--- src/rtl/axil_master_bridge_if.sv ---
// Bundle of the native request/response port and the AXI4-Lite initiator port.
// The bridge uses the master modport; the responder/requester side uses the slave modport.
interface axil_master_bridge_if;
  logic        req_valid;
  logic        req_ready;
  logic [31:0] req_addr;
  logic [31:0] req_wdata;
  logic [3:0]  req_wstrb;
  logic        resp_valid;
  logic [31:0] resp_rdata;
  logic        resp_err;

  logic        m_axi_awvalid;
  logic        m_axi_awready;
  logic [31:0] m_axi_awaddr;
  logic [2:0]  m_axi_awprot;
  logic        m_axi_wvalid;
  logic        m_axi_wready;
  logic [31:0] m_axi_wdata;
  logic [3:0]  m_axi_wstrb;
  logic        m_axi_bvalid;
  logic        m_axi_bready;
  logic [1:0]  m_axi_bresp;
  logic        m_axi_arvalid;
  logic        m_axi_arready;
  logic [31:0] m_axi_araddr;
  logic [2:0]  m_axi_arprot;
  logic        m_axi_rvalid;
  logic        m_axi_rready;
  logic [31:0] m_axi_rdata;
  logic [1:0]  m_axi_rresp;

  modport master (
    input  req_valid, req_addr, req_wdata, req_wstrb,
    output req_ready, resp_valid, resp_rdata, resp_err,
    output m_axi_awvalid, m_axi_awaddr, m_axi_awprot,
    input  m_axi_awready,
    output m_axi_wvalid, m_axi_wdata, m_axi_wstrb,
    input  m_axi_wready,
    input  m_axi_bvalid, m_axi_bresp,
    output m_axi_bready,
    output m_axi_arvalid, m_axi_araddr, m_axi_arprot,
    input  m_axi_arready,
    input  m_axi_rvalid, m_axi_rdata, m_axi_rresp,
    output m_axi_rready
  );

  modport slave (
    output req_valid, req_addr, req_wdata, req_wstrb,
    input  req_ready, resp_valid, resp_rdata, resp_err,
    input  m_axi_awvalid, m_axi_awaddr, m_axi_awprot,
    output m_axi_awready,
    input  m_axi_wvalid, m_axi_wdata, m_axi_wstrb,
    output m_axi_wready,
    output m_axi_bvalid, m_axi_bresp,
    input  m_axi_bready,
    input  m_axi_arvalid, m_axi_araddr, m_axi_arprot,
    output m_axi_arready,
    output m_axi_rvalid, m_axi_rdata, m_axi_rresp,
    input  m_axi_rready
  );
endinterface

--- src/rtl/axil_master_bridge.sv ---
// Single-outstanding native-to-AXI4-Lite initiator with per-phase timeout abort.
// All outputs come straight from flops; one transaction in flight at a time.
module axil_master_bridge #(
  parameter int TIMEOUT = 256
) (
  input logic               CLK,
  input logic               RSTb,
  axil_master_bridge_if.master bus
);
  localparam int CNT_W = $clog2(TIMEOUT + 1);

  typedef enum logic [2:0] {IDLE, RD, WR, WRESP, RESP} state_t;

  state_t            state_q, state_d;
  logic [CNT_W-1:0]  tmo_cnt_q, tmo_cnt_d;
  logic              req_ready_q, req_ready_d;
  logic              resp_valid_q, resp_valid_d;
  logic              resp_err_q, resp_err_d;
  logic [31:0]       resp_rdata_q, resp_rdata_d;
  logic              arvalid_q, arvalid_d;
  logic              rready_q, rready_d;
  logic              awvalid_q, awvalid_d;
  logic              wvalid_q, wvalid_d;
  logic              bready_q, bready_d;
  logic [31:0]       addr_q, addr_d;
  logic [31:0]       wdata_q, wdata_d;
  logic [3:0]        wstrb_q, wstrb_d;

  logic        accept, is_rd, tmo;
  logic        ar_hs, r_hs, aw_hs, w_hs, b_hs, wr_addr_done;
  logic        done, done_err;
  logic [31:0] done_rdata;
  logic        unused_resp_lsb;

  assign unused_resp_lsb = ^{bus.m_axi_rresp[0], bus.m_axi_bresp[0]};

  assign accept = bus.req_valid && req_ready_q;
  assign is_rd  = (bus.req_wstrb == 4'b0000);
  assign tmo    = (tmo_cnt_q == CNT_W'(TIMEOUT));
  assign ar_hs  = arvalid_q && bus.m_axi_arready;
  assign r_hs   = rready_q  && bus.m_axi_rvalid;
  assign aw_hs  = awvalid_q && bus.m_axi_awready;
  assign w_hs   = wvalid_q  && bus.m_axi_wready;
  assign b_hs   = bready_q  && bus.m_axi_bvalid;
  // Both address and data channels are clear after this cycle.
  assign wr_addr_done = !(awvalid_q && !bus.m_axi_awready) && !(wvalid_q && !bus.m_axi_wready);

  always_ff @(posedge CLK) begin
    if (!RSTb) state_q <= IDLE;
    else       state_q <= state_d;
  end

  always_comb begin
    state_d = state_q;
    case (state_q)
      IDLE, RESP: state_d = accept ? (is_rd ? RD : WR) : IDLE;
      RD:         if (r_hs || tmo) state_d = RESP;
      WR: begin
        if (wr_addr_done) state_d = WRESP;
        else if (tmo)     state_d = RESP;
      end
      WRESP:      if (b_hs || tmo) state_d = RESP;
      default:    state_d = IDLE;
    endcase
  end

  always_comb begin
    req_ready_d  = 1'b0;
    resp_valid_d = 1'b0;
    resp_err_d   = 1'b0;
    resp_rdata_d = '0;
    arvalid_d    = arvalid_q && !bus.m_axi_arready;
    rready_d     = rready_q  && !bus.m_axi_rvalid;
    awvalid_d    = awvalid_q && !bus.m_axi_awready;
    wvalid_d     = wvalid_q  && !bus.m_axi_wready;
    bready_d     = bready_q  && !bus.m_axi_bvalid;
    addr_d       = addr_q;
    wdata_d      = wdata_q;
    wstrb_d      = wstrb_q;
    tmo_cnt_d    = '0;
    done         = 1'b0;
    done_err     = 1'b0;
    done_rdata   = '0;
    case (state_q)
      IDLE, RESP: begin
        req_ready_d = 1'b1;
        if (accept) begin
          req_ready_d = 1'b0;
          addr_d      = bus.req_addr;
          wdata_d     = bus.req_wdata;
          wstrb_d     = bus.req_wstrb;
          if (is_rd) begin
            arvalid_d = 1'b1;
            rready_d  = 1'b1;
          end else begin
            awvalid_d = 1'b1;
            wvalid_d  = 1'b1;
          end
        end
      end
      RD: begin
        // A completing data beat wins over an abort in the same cycle.
        if (r_hs) begin
          done       = 1'b1;
          done_err   = bus.m_axi_rresp[1];
          done_rdata = bus.m_axi_rdata;
        end else if (tmo) begin
          done     = 1'b1;
          done_err = 1'b1;
        end else if (!ar_hs) begin
          tmo_cnt_d = tmo_cnt_q + 1'b1;
        end
      end
      WR: begin
        if (wr_addr_done) begin
          bready_d = 1'b1;
        end else if (tmo) begin
          done     = 1'b1;
          done_err = 1'b1;
        end else if (!(aw_hs || w_hs)) begin
          tmo_cnt_d = tmo_cnt_q + 1'b1;
        end
      end
      WRESP: begin
        if (b_hs) begin
          done     = 1'b1;
          done_err = bus.m_axi_bresp[1];
        end else if (tmo) begin
          done     = 1'b1;
          done_err = 1'b1;
        end else begin
          tmo_cnt_d = tmo_cnt_q + 1'b1;
        end
      end
      default: ;
    endcase
    // Completion or abort: release every AXI valid/ready and present the response.
    if (done) begin
      arvalid_d    = 1'b0;
      rready_d     = 1'b0;
      awvalid_d    = 1'b0;
      wvalid_d     = 1'b0;
      bready_d     = 1'b0;
      resp_valid_d = 1'b1;
      resp_err_d   = done_err;
      resp_rdata_d = done_rdata;
      req_ready_d  = 1'b1;
    end
  end

  always_ff @(posedge CLK) begin
    if (!RSTb) begin
      tmo_cnt_q    <= '0;
      req_ready_q  <= 1'b0;
      resp_valid_q <= 1'b0;
      resp_err_q   <= 1'b0;
      resp_rdata_q <= '0;
      arvalid_q    <= 1'b0;
      rready_q     <= 1'b0;
      awvalid_q    <= 1'b0;
      wvalid_q     <= 1'b0;
      bready_q     <= 1'b0;
      addr_q       <= '0;
      wdata_q      <= '0;
      wstrb_q      <= '0;
    end else begin
      tmo_cnt_q    <= tmo_cnt_d;
      req_ready_q  <= req_ready_d;
      resp_valid_q <= resp_valid_d;
      resp_err_q   <= resp_err_d;
      resp_rdata_q <= resp_rdata_d;
      arvalid_q    <= arvalid_d;
      rready_q     <= rready_d;
      awvalid_q    <= awvalid_d;
      wvalid_q     <= wvalid_d;
      bready_q     <= bready_d;
      addr_q       <= addr_d;
      wdata_q      <= wdata_d;
      wstrb_q      <= wstrb_d;
    end
  end

  assign bus.req_ready     = req_ready_q;
  assign bus.resp_valid    = resp_valid_q;
  assign bus.resp_err      = resp_err_q;
  assign bus.resp_rdata    = resp_rdata_q;
  assign bus.m_axi_awvalid = awvalid_q;
  assign bus.m_axi_awaddr  = addr_q;
  assign bus.m_axi_awprot  = 3'b000;
  assign bus.m_axi_wvalid  = wvalid_q;
  assign bus.m_axi_wdata   = wdata_q;
  assign bus.m_axi_wstrb   = wstrb_q;
  assign bus.m_axi_bready  = bready_q;
  assign bus.m_axi_arvalid = arvalid_q;
  assign bus.m_axi_araddr  = addr_q;
  assign bus.m_axi_arprot  = 3'b000;
  assign bus.m_axi_rready  = rready_q;
endmodule

--- src/flat_wrapper.sv ---
// flat-port wrapper written by rule: the top's interface ports become plain ports
module axil_master_bridge_flat 
#(
  parameter int TIMEOUT = 256
)
  (CLK, RSTb, bus_req_valid, bus_req_addr, bus_req_wdata, bus_req_wstrb, bus_req_ready, bus_resp_valid, bus_resp_rdata, bus_resp_err, bus_m_axi_awvalid, bus_m_axi_awaddr, bus_m_axi_awprot, bus_m_axi_awready, bus_m_axi_wvalid, bus_m_axi_wdata, bus_m_axi_wstrb, bus_m_axi_wready, bus_m_axi_bvalid, bus_m_axi_bresp, bus_m_axi_bready, bus_m_axi_arvalid, bus_m_axi_araddr, bus_m_axi_arprot, bus_m_axi_arready, bus_m_axi_rvalid, bus_m_axi_rdata, bus_m_axi_rresp, bus_m_axi_rready);
  axil_master_bridge_if bus_i ();
  input logic CLK;
  input logic RSTb;
  input wire logic [$bits(bus_i.req_valid)-1:0] bus_req_valid;
  input wire logic [$bits(bus_i.req_addr)-1:0] bus_req_addr;
  input wire logic [$bits(bus_i.req_wdata)-1:0] bus_req_wdata;
  input wire logic [$bits(bus_i.req_wstrb)-1:0] bus_req_wstrb;
  output wire logic [$bits(bus_i.req_ready)-1:0] bus_req_ready;
  output wire logic [$bits(bus_i.resp_valid)-1:0] bus_resp_valid;
  output wire logic [$bits(bus_i.resp_rdata)-1:0] bus_resp_rdata;
  output wire logic [$bits(bus_i.resp_err)-1:0] bus_resp_err;
  output wire logic [$bits(bus_i.m_axi_awvalid)-1:0] bus_m_axi_awvalid;
  output wire logic [$bits(bus_i.m_axi_awaddr)-1:0] bus_m_axi_awaddr;
  output wire logic [$bits(bus_i.m_axi_awprot)-1:0] bus_m_axi_awprot;
  input wire logic [$bits(bus_i.m_axi_awready)-1:0] bus_m_axi_awready;
  output wire logic [$bits(bus_i.m_axi_wvalid)-1:0] bus_m_axi_wvalid;
  output wire logic [$bits(bus_i.m_axi_wdata)-1:0] bus_m_axi_wdata;
  output wire logic [$bits(bus_i.m_axi_wstrb)-1:0] bus_m_axi_wstrb;
  input wire logic [$bits(bus_i.m_axi_wready)-1:0] bus_m_axi_wready;
  input wire logic [$bits(bus_i.m_axi_bvalid)-1:0] bus_m_axi_bvalid;
  input wire logic [$bits(bus_i.m_axi_bresp)-1:0] bus_m_axi_bresp;
  output wire logic [$bits(bus_i.m_axi_bready)-1:0] bus_m_axi_bready;
  output wire logic [$bits(bus_i.m_axi_arvalid)-1:0] bus_m_axi_arvalid;
  output wire logic [$bits(bus_i.m_axi_araddr)-1:0] bus_m_axi_araddr;
  output wire logic [$bits(bus_i.m_axi_arprot)-1:0] bus_m_axi_arprot;
  input wire logic [$bits(bus_i.m_axi_arready)-1:0] bus_m_axi_arready;
  input wire logic [$bits(bus_i.m_axi_rvalid)-1:0] bus_m_axi_rvalid;
  input wire logic [$bits(bus_i.m_axi_rdata)-1:0] bus_m_axi_rdata;
  input wire logic [$bits(bus_i.m_axi_rresp)-1:0] bus_m_axi_rresp;
  output wire logic [$bits(bus_i.m_axi_rready)-1:0] bus_m_axi_rready;
  assign bus_i.req_valid = bus_req_valid;
  assign bus_i.req_addr = bus_req_addr;
  assign bus_i.req_wdata = bus_req_wdata;
  assign bus_i.req_wstrb = bus_req_wstrb;
  assign bus_req_ready = bus_i.req_ready;
  assign bus_resp_valid = bus_i.resp_valid;
  assign bus_resp_rdata = bus_i.resp_rdata;
  assign bus_resp_err = bus_i.resp_err;
  assign bus_m_axi_awvalid = bus_i.m_axi_awvalid;
  assign bus_m_axi_awaddr = bus_i.m_axi_awaddr;
  assign bus_m_axi_awprot = bus_i.m_axi_awprot;
  assign bus_i.m_axi_awready = bus_m_axi_awready;
  assign bus_m_axi_wvalid = bus_i.m_axi_wvalid;
  assign bus_m_axi_wdata = bus_i.m_axi_wdata;
  assign bus_m_axi_wstrb = bus_i.m_axi_wstrb;
  assign bus_i.m_axi_wready = bus_m_axi_wready;
  assign bus_i.m_axi_bvalid = bus_m_axi_bvalid;
  assign bus_i.m_axi_bresp = bus_m_axi_bresp;
  assign bus_m_axi_bready = bus_i.m_axi_bready;
  assign bus_m_axi_arvalid = bus_i.m_axi_arvalid;
  assign bus_m_axi_araddr = bus_i.m_axi_araddr;
  assign bus_m_axi_arprot = bus_i.m_axi_arprot;
  assign bus_i.m_axi_arready = bus_m_axi_arready;
  assign bus_i.m_axi_rvalid = bus_m_axi_rvalid;
  assign bus_i.m_axi_rdata = bus_m_axi_rdata;
  assign bus_i.m_axi_rresp = bus_m_axi_rresp;
  assign bus_m_axi_rready = bus_i.m_axi_rready;
  axil_master_bridge #(.TIMEOUT(TIMEOUT)) u_core (.CLK(CLK), .RSTb(RSTb), .bus(bus_i));
endmodule
--- config.mk ---
export PLATFORM = ihp-sg13g2
export DESIGN_NAME = axil_master_bridge_flat
export DESIGN_NICKNAME = d
export VERILOG_FILES = /design/src/rtl/axil_master_bridge_if.sv /design/src/rtl/axil_master_bridge.sv /design/src/flat_wrapper.sv
export SDC_FILE = /design/constraint.sdc
export NUM_CORES = 1
export LEC_CHECK = 0
export BUFFER_PORTS_ARGS = -buffer_cell sg13g2_buf_2
export CORE_UTILIZATION = 43
export DETAILED_ROUTE_END_ITERATION = 10
export MAX_ROUTING_LAYER = Metal4
export PLACE_DENSITY = 0.74
export SYNTH_ARGS = -nofsm -noshare
export SYNTH_HDL_FRONTEND = slang
export SYNTH_SLANG_ARGS = --single-unit
--- constraint.sdc ---
create_clock -name CLK -period 3.23 [get_ports CLK]
set_clock_uncertainty 0.15 [all_clocks]
set_input_delay 0.323 -clock CLK [delete_from_list [all_inputs] [get_ports CLK]]
set_output_delay 0.323 -clock CLK [all_outputs]
set_load 0.005 [all_outputs]
==> results.sh, run 1 <==
export IMPL_drc=0
export IMPL_synthesis_area_um2=9342
export IMPL_routed_via_density=5.107
export IMPL_die_w_um=182.4
export IMPL_start_util_pct=44.28
export IMPL_r2r_cells=8
export IMPL_crit_required_ns=3.31
export IMPL_rr_startpoint="u_core.bus.req_ready$_SDFF_PN0_"
export IMPL_crit_arrival_ns=1.74
export IMPL_dp_hpwl_um=17680
export IMPL_hold_violations=0
export IMPL_hold_class="primary input to register"
export IMPL_yosysSeqAreaShare_pct=62.93
export IMPL_min_from="bus_req_wdata[7]"
export IMPL_synth_area_leaders="dfrbpq_1 63%, nand2b_1 7.6%, a21oi_1 7.3%"
export IMPL_r2r_end="u_core.bus.m_axi_wdata[29]$_SDFFE_PN0P_"
export IMPL_fin_ws_ns=1.568
export IMPL_die_area_um2=33270
export IMPL_worstSetupStartpointType="register"
export IMPL_grt_max_degree=17
export IMPL_core_um2=21100
export IMPL_n_antenna_cell=0
export IMPL_clkTransAtPathRegs_ns=0.02
export IMPL_portBuffers=249
export IMPL_std_cell_rows=38
export IMPL_grtUsageTotal_pct=14.58
export IMPL_finalWirelength_um=26600
export IMPL_syn_to_final_growth_pct=64.54
export IMPL_routedWlPerCell_um=26.29
export IMPL_crit_end="u_core.bus.m_axi_wdata[29]$_SDFFE_PN0P_"
export IMPL_drv_slew=0
export IMPL_path_delay_family="buffers and inverters"
export IMPL_fin_setup_tns_ns=0
export IMPL_relSlewSlack_pct=88.60
export IMPL_cts_root_buf="buf_8"
export IMPL_cp_max_fo=8
export IMPL_status="complete, but fails checks"
export IMPL_wl_metal3_um=9222
export IMPL_num_vias=5168
export IMPL_multi_input_comb_area_um2=2869
export IMPL_tap_cells=0
export IMPL_slowest_stage="nor3_2"
export IMPL_ctsResizeCount=0
export IMPL_post_route_min_period_ns=1.662
export IMPL_drv_fanout=1
export IMPL_wl_metal4_um=1422
export IMPL_power_density_nw_per_um2=300.4
export IMPL_leakagePower_nw=504.9
export IMPL_synth_top_area_share_pct=62.93
export IMPL_finalSetupViolCount=0
export IMPL_layout_commonest_cell="buf_2"
export IMPL_rsz0062_at_grt="false"
export IMPL_place_ws_ns=1.381
export IMPL_io_pins=258
export IMPL_clockBufferDepth=3
export IMPL_cp_startpoint="u_core.bus.req_ready$_SDFF_PN0_"
export IMPL_irDropWorstVdd_mv=4.960
export IMPL_crit_buf_inv=4
export IMPL_worst_slew_pin_slew_ns=0.2858
export IMPL_ys_warn_count=1
export IMPL_drt_metal2_wl_um=15960
export IMPL_drtIter0Drc=361
export IMPL_drive_gt1_share_pct=30.43
export IMPL_clock_fmax_ghz=0.6015
export IMPL_cts_tree="done"
export IMPL_layout_area_seq_um2=5879
export IMPL_htreeDepth=5
export IMPL_violations="max-fanout violations"
export IMPL_postCtsHoldBufs=97
export IMPL_grt_pass1_wl_um=39340
export IMPL_die_h_um=182.4
export IMPL_fillers=864
export IMPL_first_pass_iters=4
export IMPL_max_stage_delay_ns=0.23
export IMPL_crit_top_cell="buf_1"
export IMPL_cts_made_buffers=49
export IMPL_path_cells="nand2_1, nor3_2, buf_1, buf_1, buf_1, buf_1, nand2b_1, a21oi_1"
export IMPL_endpoint_kind="register"
export IMPL_r2r_slack_ns=1.57
export IMPL_synth_seq_cells=120
export IMPL_grt_pass1_vias=5140
export IMPL_syn_avg_cell_area_um2=18.32
export IMPL_fin_crit_sh_pct=51.47
export IMPL_ys_flop_type="dfrbpq_1"
export IMPL_yosysTopAreaCell="dfrbpq_1"
export IMPL_syn_inst=510
export IMPL_num_nets_final=1118
export IMPL_layout_common_cells="249 x buf_2, 120 x dfrbpq_1, 120 x tiehi"
export IMPL_cts_setup_buffers=0
export IMPL_worstSkewPairLatency_ns=0.36
export IMPL_grt_ovfl_total=0
export IMPL_antenna_left=0
export IMPL_synth_distinct_cells=32
export IMPL_place_congestion=0.6956
export IMPL_worstSetupPathType="register to register"
export IMPL_cts_sinks=120
export IMPL_worstSetupPathDepth=8
export IMPL_drv_cap=0
export IMPL_grt_antenna_before_repair=0
-- worst register-to-register path, stage by stage, from the launching register on --
cell,delay (ns)
dfrbpq_1,0.18
nand2_1,0.09
nor3_2,0.23
buf_1,0.23
buf_1,0.18
buf_1,0.17
buf_1,0.16
nand2b_1,0.10
a21oi_1,0.06
-- how the worst min path moves through the flow --
stage / slack, ns / depth (start not counted) / to
floorplan: 0.14 / 2 / u_core.bus.m_axi_wdata[0]$_SDFFE_PN0P_
global placement: 0.14 / 2 / u_core.bus.m_axi_wdata[9]$_SDFFE_PN0P_
detailed placement: 0.15 / 2 / u_core.bus.m_axi_wdata[23]$_SDFFE_PN0P_
CTS: 0.003 / 3 / u_core.bus.m_axi_wstrb[3]$_SDFFE_PN0P_
global route: 0.004 / 3 / u_core.bus.m_axi_wdata[7]$_SDFFE_PN0P_
finish: 0.01 / 3 / u_core.bus.m_axi_wdata[7]$_SDFFE_PN0P_
-- Yosys cell counts (5+ instances only) --
cell / count
buf_1: 46
xor2_1: 5
buf_2: 14
nor2_1: 13
nand2b_1: 78
and2_1: 35
a21oi_1: 75
dfrbpq_1: 120
nand2_1: 78
nor3_1: 5
-- cells by family after synthesis --
group / after synthesis / synth area share, %
simple gates: 229 / 21.23
flops: 120 / 62.93
other cells: 2 / 0.1554
compound gates: 83 / 8.234
xor+xnor: 8 / 1.243
buf+inv: 68 / 6.215
-- where the power goes --
part	internal (mW)	switching, mW
clock network	1.47	0.584
registers	2.12	0.0346
logic	0.232	0.178
-- through the flow --
step	power, mW	utilization (%)	instance area [um2]	instances	hold WS, ns
3_3_place_gp	2.474	57.94	12220	857	0.1429
2_1_floorplan	2.335	-	10240	634	0.1402
5_1_grt	4.755	72.86	15370	1012	0.004060
4_1_cts	4.604	72.78	15360	1011	0.002712
6_report	4.617	72.86	15370	1012	0.009889
3_5_place_dp	2.484	57.94	12220	857	0.1470
-- state kept, by name, summed over array words and instances (netlist names) --
| register | count |
|---|---|
| u_core.bus.resp_err | 1 |
| u_core.state_q | 3 |
| u_core.bus.m_axi_wdata | 32 |
| u_core.bus.m_axi_arvalid | 1 |
| u_core.bus.resp_rdata | 32 |
| u_core.bus.m_axi_bready | 1 |
| u_core.bus.m_axi_awvalid | 1 |
| u_core.bus.resp_valid | 1 |
| u_core.tmo_cnt_q | 9 |
| u_core.bus.m_axi_wvalid | 1 |
| u_core.bus.m_axi_rready | 1 |
| u_core.bus.m_axi_araddr | 32 |
| u_core.bus.m_axi_wstrb | 4 |
| u_core.bus.req_ready | 1 |
-- layer usage --
metal   GRT usage [%]  vias up  part of all wire, %
Metal3          12.89      200                   35
Metal5              -        -                    0
Metal1              -     2586                    -
Metal2          30.64     2382                   60
Metal4         0.7159        0                  5.3
-- area by class of cell --
type / instances / area share, %
clock buffers: 49 / 9.785
clock inverters: 8 / 0.2833
inverters: 3 / 0.1298
multi-input cells: 320 / 18.66
flip-flops and latches: 120 / 38.24
tie cells: 126 / 5.949
repair buffers: 386 / 26.95
(Power assumes the default switching activity.)
==> inputs of run 2 (changes only) <==
==> constraint.sdc (replaced) <==
create_clock -name CLK -period 1.6 [get_ports CLK]
set_clock_uncertainty 0.15 [all_clocks]
set_input_delay 0.16 -clock CLK [delete_from_list [all_inputs] [get_ports CLK]]
set_output_delay 0.16 -clock CLK [all_outputs]
set_load 0.005 [all_outputs]
==> results.sh, run 2 (same netlist as run 1, synthesis figures left out) <==
export IMPL_drive_gt1_share_pct=30.04
export IMPL_grtUsageTotal_pct=14.83
export IMPL_drtIter0Drc=367
export IMPL_layout_common_cells="251 x buf_2, 120 x dfrbpq_1, 120 x tiehi"
export IMPL_num_nets_final=1138
export IMPL_hold_violations=0
export IMPL_hold_class="primary input to register"
export IMPL_fin_crit_sh_pct=92.30
export IMPL_path_cells="nand2b_1, nor2_2, a21oi_1, o21ai_1, a21oi_1, dlygate4sd3_1"
export IMPL_fin_setup_tns_ns=0
export IMPL_io_pins=258
export IMPL_start_util_pct=44.28
export IMPL_numPlacedInstances=863
export IMPL_layout_commonest_cell="buf_2"
export IMPL_drv_slew=0
export IMPL_pwr_share_seq_pct=46.4
export IMPL_worstSkewPairLatency_ns=0.36
export IMPL_grt_ovfl_total=0
export IMPL_p_int_mw=7.738
export IMPL_die_w_um=182.4
export IMPL_crit_required_ns=1.69
export IMPL_std_cell_rows=38
export IMPL_fin_cells=1032
export IMPL_relSlewSlack_pct=87.62
export IMPL_grt_antenna_before_repair=0
export IMPL_post_route_min_period_ns=1.477
export IMPL_cp_max_fo=6
export IMPL_status="complete, but fails checks"
export IMPL_antenna_left=0
export IMPL_finalSetupViolCount=0
export IMPL_dp_hpwl_um=17970
export IMPL_routed_via_density=5.003
export IMPL_clockBufferDepth=3
export IMPL_violations="max-fanout violations"
export IMPL_crit_arrival_ns=1.57
export IMPL_post_dp_cell_area_um2=12270
export IMPL_cts_tree="done"
export IMPL_drc=0
export IMPL_die_area_um2=33270
export IMPL_crit_buf_inv=1
export IMPL_syn_to_final_growth_pct=67.29
export IMPL_p_sw_share_pct=17.33
export IMPL_p_clk_share_pct=44.4
export IMPL_endpoint_kind="register"
export IMPL_drv_cap=0
export IMPL_die_h_um=182.4
export IMPL_worstSetupStartpointType="register"
export IMPL_leakagePower_nw=489.7
export IMPL_grt_max_degree=17
export IMPL_htreeDepth=5
export IMPL_slowest_stage="dlygate4sd3_1"
export IMPL_core_um2=21100
export IMPL_place_congestion=0.6888
export IMPL_finalWirelength_um=26980
export IMPL_first_pass_iters=4
export IMPL_n_antenna_cell=0
export IMPL_cts_sinks=120
export IMPL_cts_root_buf="buf_8"
export IMPL_max_stage_delay_ns=0.39
export IMPL_path_delay_family="buffers and inverters"
export IMPL_power_density_nw_per_um2=598.9
export IMPL_clock_fmax_ghz=0.6771
export IMPL_grt_pass1_vias=5291
export IMPL_worst_slew_pin_slew_ns=0.3104
export IMPL_clkTransAtPathRegs_ns=0.02
export IMPL_irDropWorstVdd_mv=8.510
export IMPL_grt_pass1_wl_um=39950
export IMPL_rsz0062_at_grt="false"
export IMPL_drv_fanout=1
export IMPL_crit_top_cell="a21oi_1"
export IMPL_cts_made_buffers=49
export IMPL_num_vias=5163
export IMPL_p_sw_mw=1.623
export IMPL_stdcell_area_um2=15630
export IMPL_routedWlPerCell_um=26.14
export IMPL_power_share_combinational_pct=9.2
export IMPL_tap_cells=0
export IMPL_portBuffers=249
export IMPL_worstSetupPathType="register to register"
export IMPL_ctsResizeCount=0
## run 2: cell types whose count changed in the layout (fill, tap and decap cells not counted), sizes merged
cell and change:
dlygate4sd3 +12, buf +8
## run 2: routing by layer
layer | vias to the layer above | wire length (um) | global-route usage, %
Metal3 | 126 | 9321 | 12.78
Metal5 | - | 0 | -
Metal1 | 2630 | - | -
Metal2 | 2407 | 16530 | 31.60
Metal4 | 0 | 1121 | 0.7294
## run 2: layout make-up
cell class              count  area [um2]
flip-flops and latches    120        5879
clock buffers              49        1504
tie cells                 126       914.5
inverters                   3       19.96
multi-input cells         320        2869
clock inverters             8       43.55
fillers                   870        5469
repair buffers            406        4400
## run 2: power by group through the flow
stage	sequential [mW]	clock (mW)	combinational, mW
global route	4.35	4.34	0.936
detailed placement	4.37	0	0.660
CTS	4.34	4.17	0.832
global placement	4.36	0	0.643
finish	4.34	4.15	0.865
floorplan	4.36	0	0.358
## run 2: timing repair
action | in CTS | in global routing
setup endpoints to repair | 0 | 1
setup buffers | 0 | 2
hold buffers | 110 | 0
hold endpoints to repair | 110 | 0
## run 2: final timing paths
check                                         startpoint                                       to  slack (ns)  depth (start not counted)
hold reg to reg   u_core.bus.m_axi_wdata[3]$_SDFFE_PN0P_   u_core.bus.m_axi_wdata[3]$_SDFFE_PN0P_        0.15                          2
setup reg to reg          u_core.state_q[1]$_SDFFE_PN0P_      u_core.bus.m_axi_arvalid$_SDFF_PP0_        0.12                          6
hold / removal                             bus_req_valid  u_core.bus.m_axi_araddr[3]$_SDFFE_PN0P_        0.05                          6
setup / recovery          u_core.state_q[1]$_SDFFE_PN0P_      u_core.bus.m_axi_arvalid$_SDFF_PP0_        0.12                          6
## run 2: tightest hold or removal path: stages
cell and delay (ns):
buf_2 0.06, nand2_1 0.05, nor3_2 0.04, buf_2 0.11
nand2_1 0.05, a21oi_1 0.05
## run 2: through the flow
stage                     setup slack (ns)  hold WS [ns]  utilization (%)  total power [mW]
after floorplan                     0.4891       0.09654                -             4.714
after global placement              0.2830        0.1429            58.16             5.005
after detailed placement            0.2462        0.1452            58.16             5.028
after CTS                          0.05181       0.04848            74.01             9.340
after global routing               0.02770       0.05890            74.08             9.625
final                               0.1232       0.05123            74.08             9.361
==> inputs of run 3 (changes only) <==
--- a/config.mk
+++ b/config.mk
@@ -7,6 +7,7 @@
 export LEC_CHECK = 0
 export BUFFER_PORTS_ARGS = -buffer_cell sg13g2_buf_2
 export CORE_UTILIZATION = 43
+export CTS_BUF_LIST = sg13g2_buf_8
 export DETAILED_ROUTE_END_ITERATION = 10
 export MAX_ROUTING_LAYER = Metal4
 export PLACE_DENSITY = 0.74
==> constraint.sdc (replaced) <==
create_clock -name CLK -period 1.4 [get_ports CLK]
set_clock_uncertainty 0.15 [all_clocks]
set_input_delay 0.14 -clock CLK [delete_from_list [all_inputs] [get_ports CLK]]
set_output_delay 0.14 -clock CLK [all_outputs]
set_load 0.005 [all_outputs]
==> results.sh, run 3 (same netlist as run 1, synthesis figures left out) <==
export IMPL_status="complete, but fails checks"
export IMPL_violations="max-fanout violations"
export IMPL_place_congestion=0.6843
export IMPL_cp_max_fo=8
export IMPL_num_nets_final=1140
export IMPL_power_density_nw_per_um2=633.3
export IMPL_grt_pass1_vias=5287
export IMPL_worstSetupPathType="primary input to register"
export IMPL_drv_cap=0
export IMPL_start_util_pct=44.28
export IMPL_num_vias=5119
export IMPL_wl_metal4_um=1414
export IMPL_place_ws_ns=0.1089
export IMPL_clock_fmax_ghz=0.7472
export IMPL_syn_to_final_growth_pct=64.42
export IMPL_worstSetupStartpointType="primary input"
export IMPL_fin_setup_tns_ns=0
export IMPL_irDropWorstVdd_mv=11.67
export IMPL_portBuffers=249
export IMPL_fin_crit_sh_pct=95.60
export IMPL_cts_root_buf="buf_8"
export IMPL_die_w_um=182.4
export IMPL_post_route_min_period_ns=1.338
export IMPL_grt_antenna_before_repair=0
export IMPL_layout_commonest_cell="buf_2"
export IMPL_crit_buf_inv=4
export IMPL_routedWlPerCell_um=25.45
export IMPL_clockBufferDepth=3
export IMPL_path_delay_family="buffers and inverters"
export IMPL_endpoint_kind="register"
export IMPL_grt_max_degree=17
export IMPL_hold_violations=0
export IMPL_drc=0
export IMPL_dp_hpwl_um=17840
export IMPL_relSlewSlack_pct=89.27
export IMPL_worst_slew_pin_slew_ns=0.2690
export IMPL_drt_metal2_wl_um=15660
export IMPL_core_um2=21100
export IMPL_worstSkewPairLatency_ns=0.29
export IMPL_path_cells="dlygate4sd3_1, buf_2, nand2_1, nor4_2, and2_1, buf_2, buf_8, and2_1"
export IMPL_htreeDepth=5
export IMPL_crit_arrival_ns=1.36
export IMPL_die_h_um=182.4
export IMPL_antenna_left=0
export IMPL_clkTransAtPathRegs_ns=0.02
export IMPL_first_pass_iters=5
export IMPL_leakagePower_nw=501.4
export IMPL_finalSetupViolCount=0
export IMPL_rsz0062_at_grt="false"
export IMPL_hold_class="primary input to register"
export IMPL_drv_slew=0
export IMPL_max_stage_delay_ns=0.35
export IMPL_drtIter0Drc=321
export IMPL_routed_via_density=4.951
export IMPL_finalWirelength_um=26310
export IMPL_drv_fanout=1
export IMPL_slowest_stage="dlygate4sd3_1"
export IMPL_wl_metal3_um=9240
export IMPL_cts_sinks=120
export IMPL_grt_ovfl_total=0
export IMPL_cts_tree="done"
export IMPL_io_pins=258
export IMPL_grt_pass1_wl_um=39700
export IMPL_layout_common_cells="261 x buf_2, 120 x dfrbpq_1, 120 x tiehi"
export IMPL_tap_cells=0
export IMPL_crit_required_ns=1.42
export IMPL_drive_gt1_share_pct=31.33
export IMPL_p_total_mw=9.727
export IMPL_std_cell_rows=38
export IMPL_cts_made_buffers=49
export IMPL_die_area_um2=33270
export IMPL_grtUsageTotal_pct=14.60
export IMPL_n_antenna_cell=0
export IMPL_fin_ws_ns=0.06167
## run 3: cell types whose count changed in the layout (fill, tap and decap cells not counted)
cell / previous run / this run
buf_8: 33 / 52
buf_16: 16 / 0
buf_1: 45 / 34
buf_2: 251 / 261
buf_4: 0 / 1
dlygate4sd3_1: 110 / 109
## run 3: path summary, 6_finish.rpt
| kind | slack, ns | endpoint | from | cells after the start |
|---|---|---|---|---|
| setup / recovery | 0.06 | u_core.bus.resp_rdata[0]$_SDFF_PN0_ | bus_m_axi_rvalid | 8 |
| hold / removal | 0.15 | u_core.bus.m_axi_arvalid$_SDFF_PP0_ | bus_req_valid | 6 |
| setup reg to reg | 0.13 | u_core.bus.resp_rdata[0]$_SDFF_PN0_ | u_core.state_q[0]$_SDFFE_PN0P_ | 6 |
| hold reg to reg | 0.15 | u_core.bus.m_axi_wdata[25]$_SDFFE_PN0P_ | u_core.bus.m_axi_wdata[25]$_SDFFE_PN0P_ | 2 |
## run 3: tightest hold or removal path: cells and delay by family
kind,cells,cell delay (ns)
buffers and inverters,2,0.18
AND/OR/NAND/NOR,3,0.17
AO/OA/AOI/OAI,1,0.06
## run 3: layout make-up
type	count	area, um2
Multi-Input combinational cell	320	2869
Fill cell	884	5737
Inverter	3	19.96
Timing Repair Buffer	408	4480
Clock inverter	8	43.55
Sequential cell	120	5879
Clock buffer	49	1156
Tie cell	126	914.5
## run 3: metrics by stage
stage                     std cells  util (%)  hold WS, ns  cell area, um2
final                          1034     72.81       0.1541           15360
after global routing           1034     72.81       0.1687           15360
after CTS                      1030     72.64       0.1508           15330
after detailed placement        864     58.52       0.1409           12350
after global placement          864     58.52       0.1408           12350
after floorplan                 634         -      0.07654           10240
## run 3: per-layer routing
layer / global-route usage (%) / part of all wire (%) / vias to the layer above
Metal1: - / - / 2623
Metal2: 30.57 / 60 / 2330
Metal3: 12.75 / 35 / 166
Metal4: 1.027 / 5.4 / 0
Metal5: - / 0 / -
## run 3: power breakdown
group | switching, mW | internal [mW]
sequential | 0.0787 | 4.88
combinational | 0.422 | 0.579
clock | 1.19 | 2.57
total | 1.69 | 8.03
## run 3: repair_timing
action,4_1_cts,5_1_grt
setup endpoints to repair,0,11
setup buffers,0,4
resized for setup,0,1
endpoints found under the hold margin,110,0
hold buffers,109,0
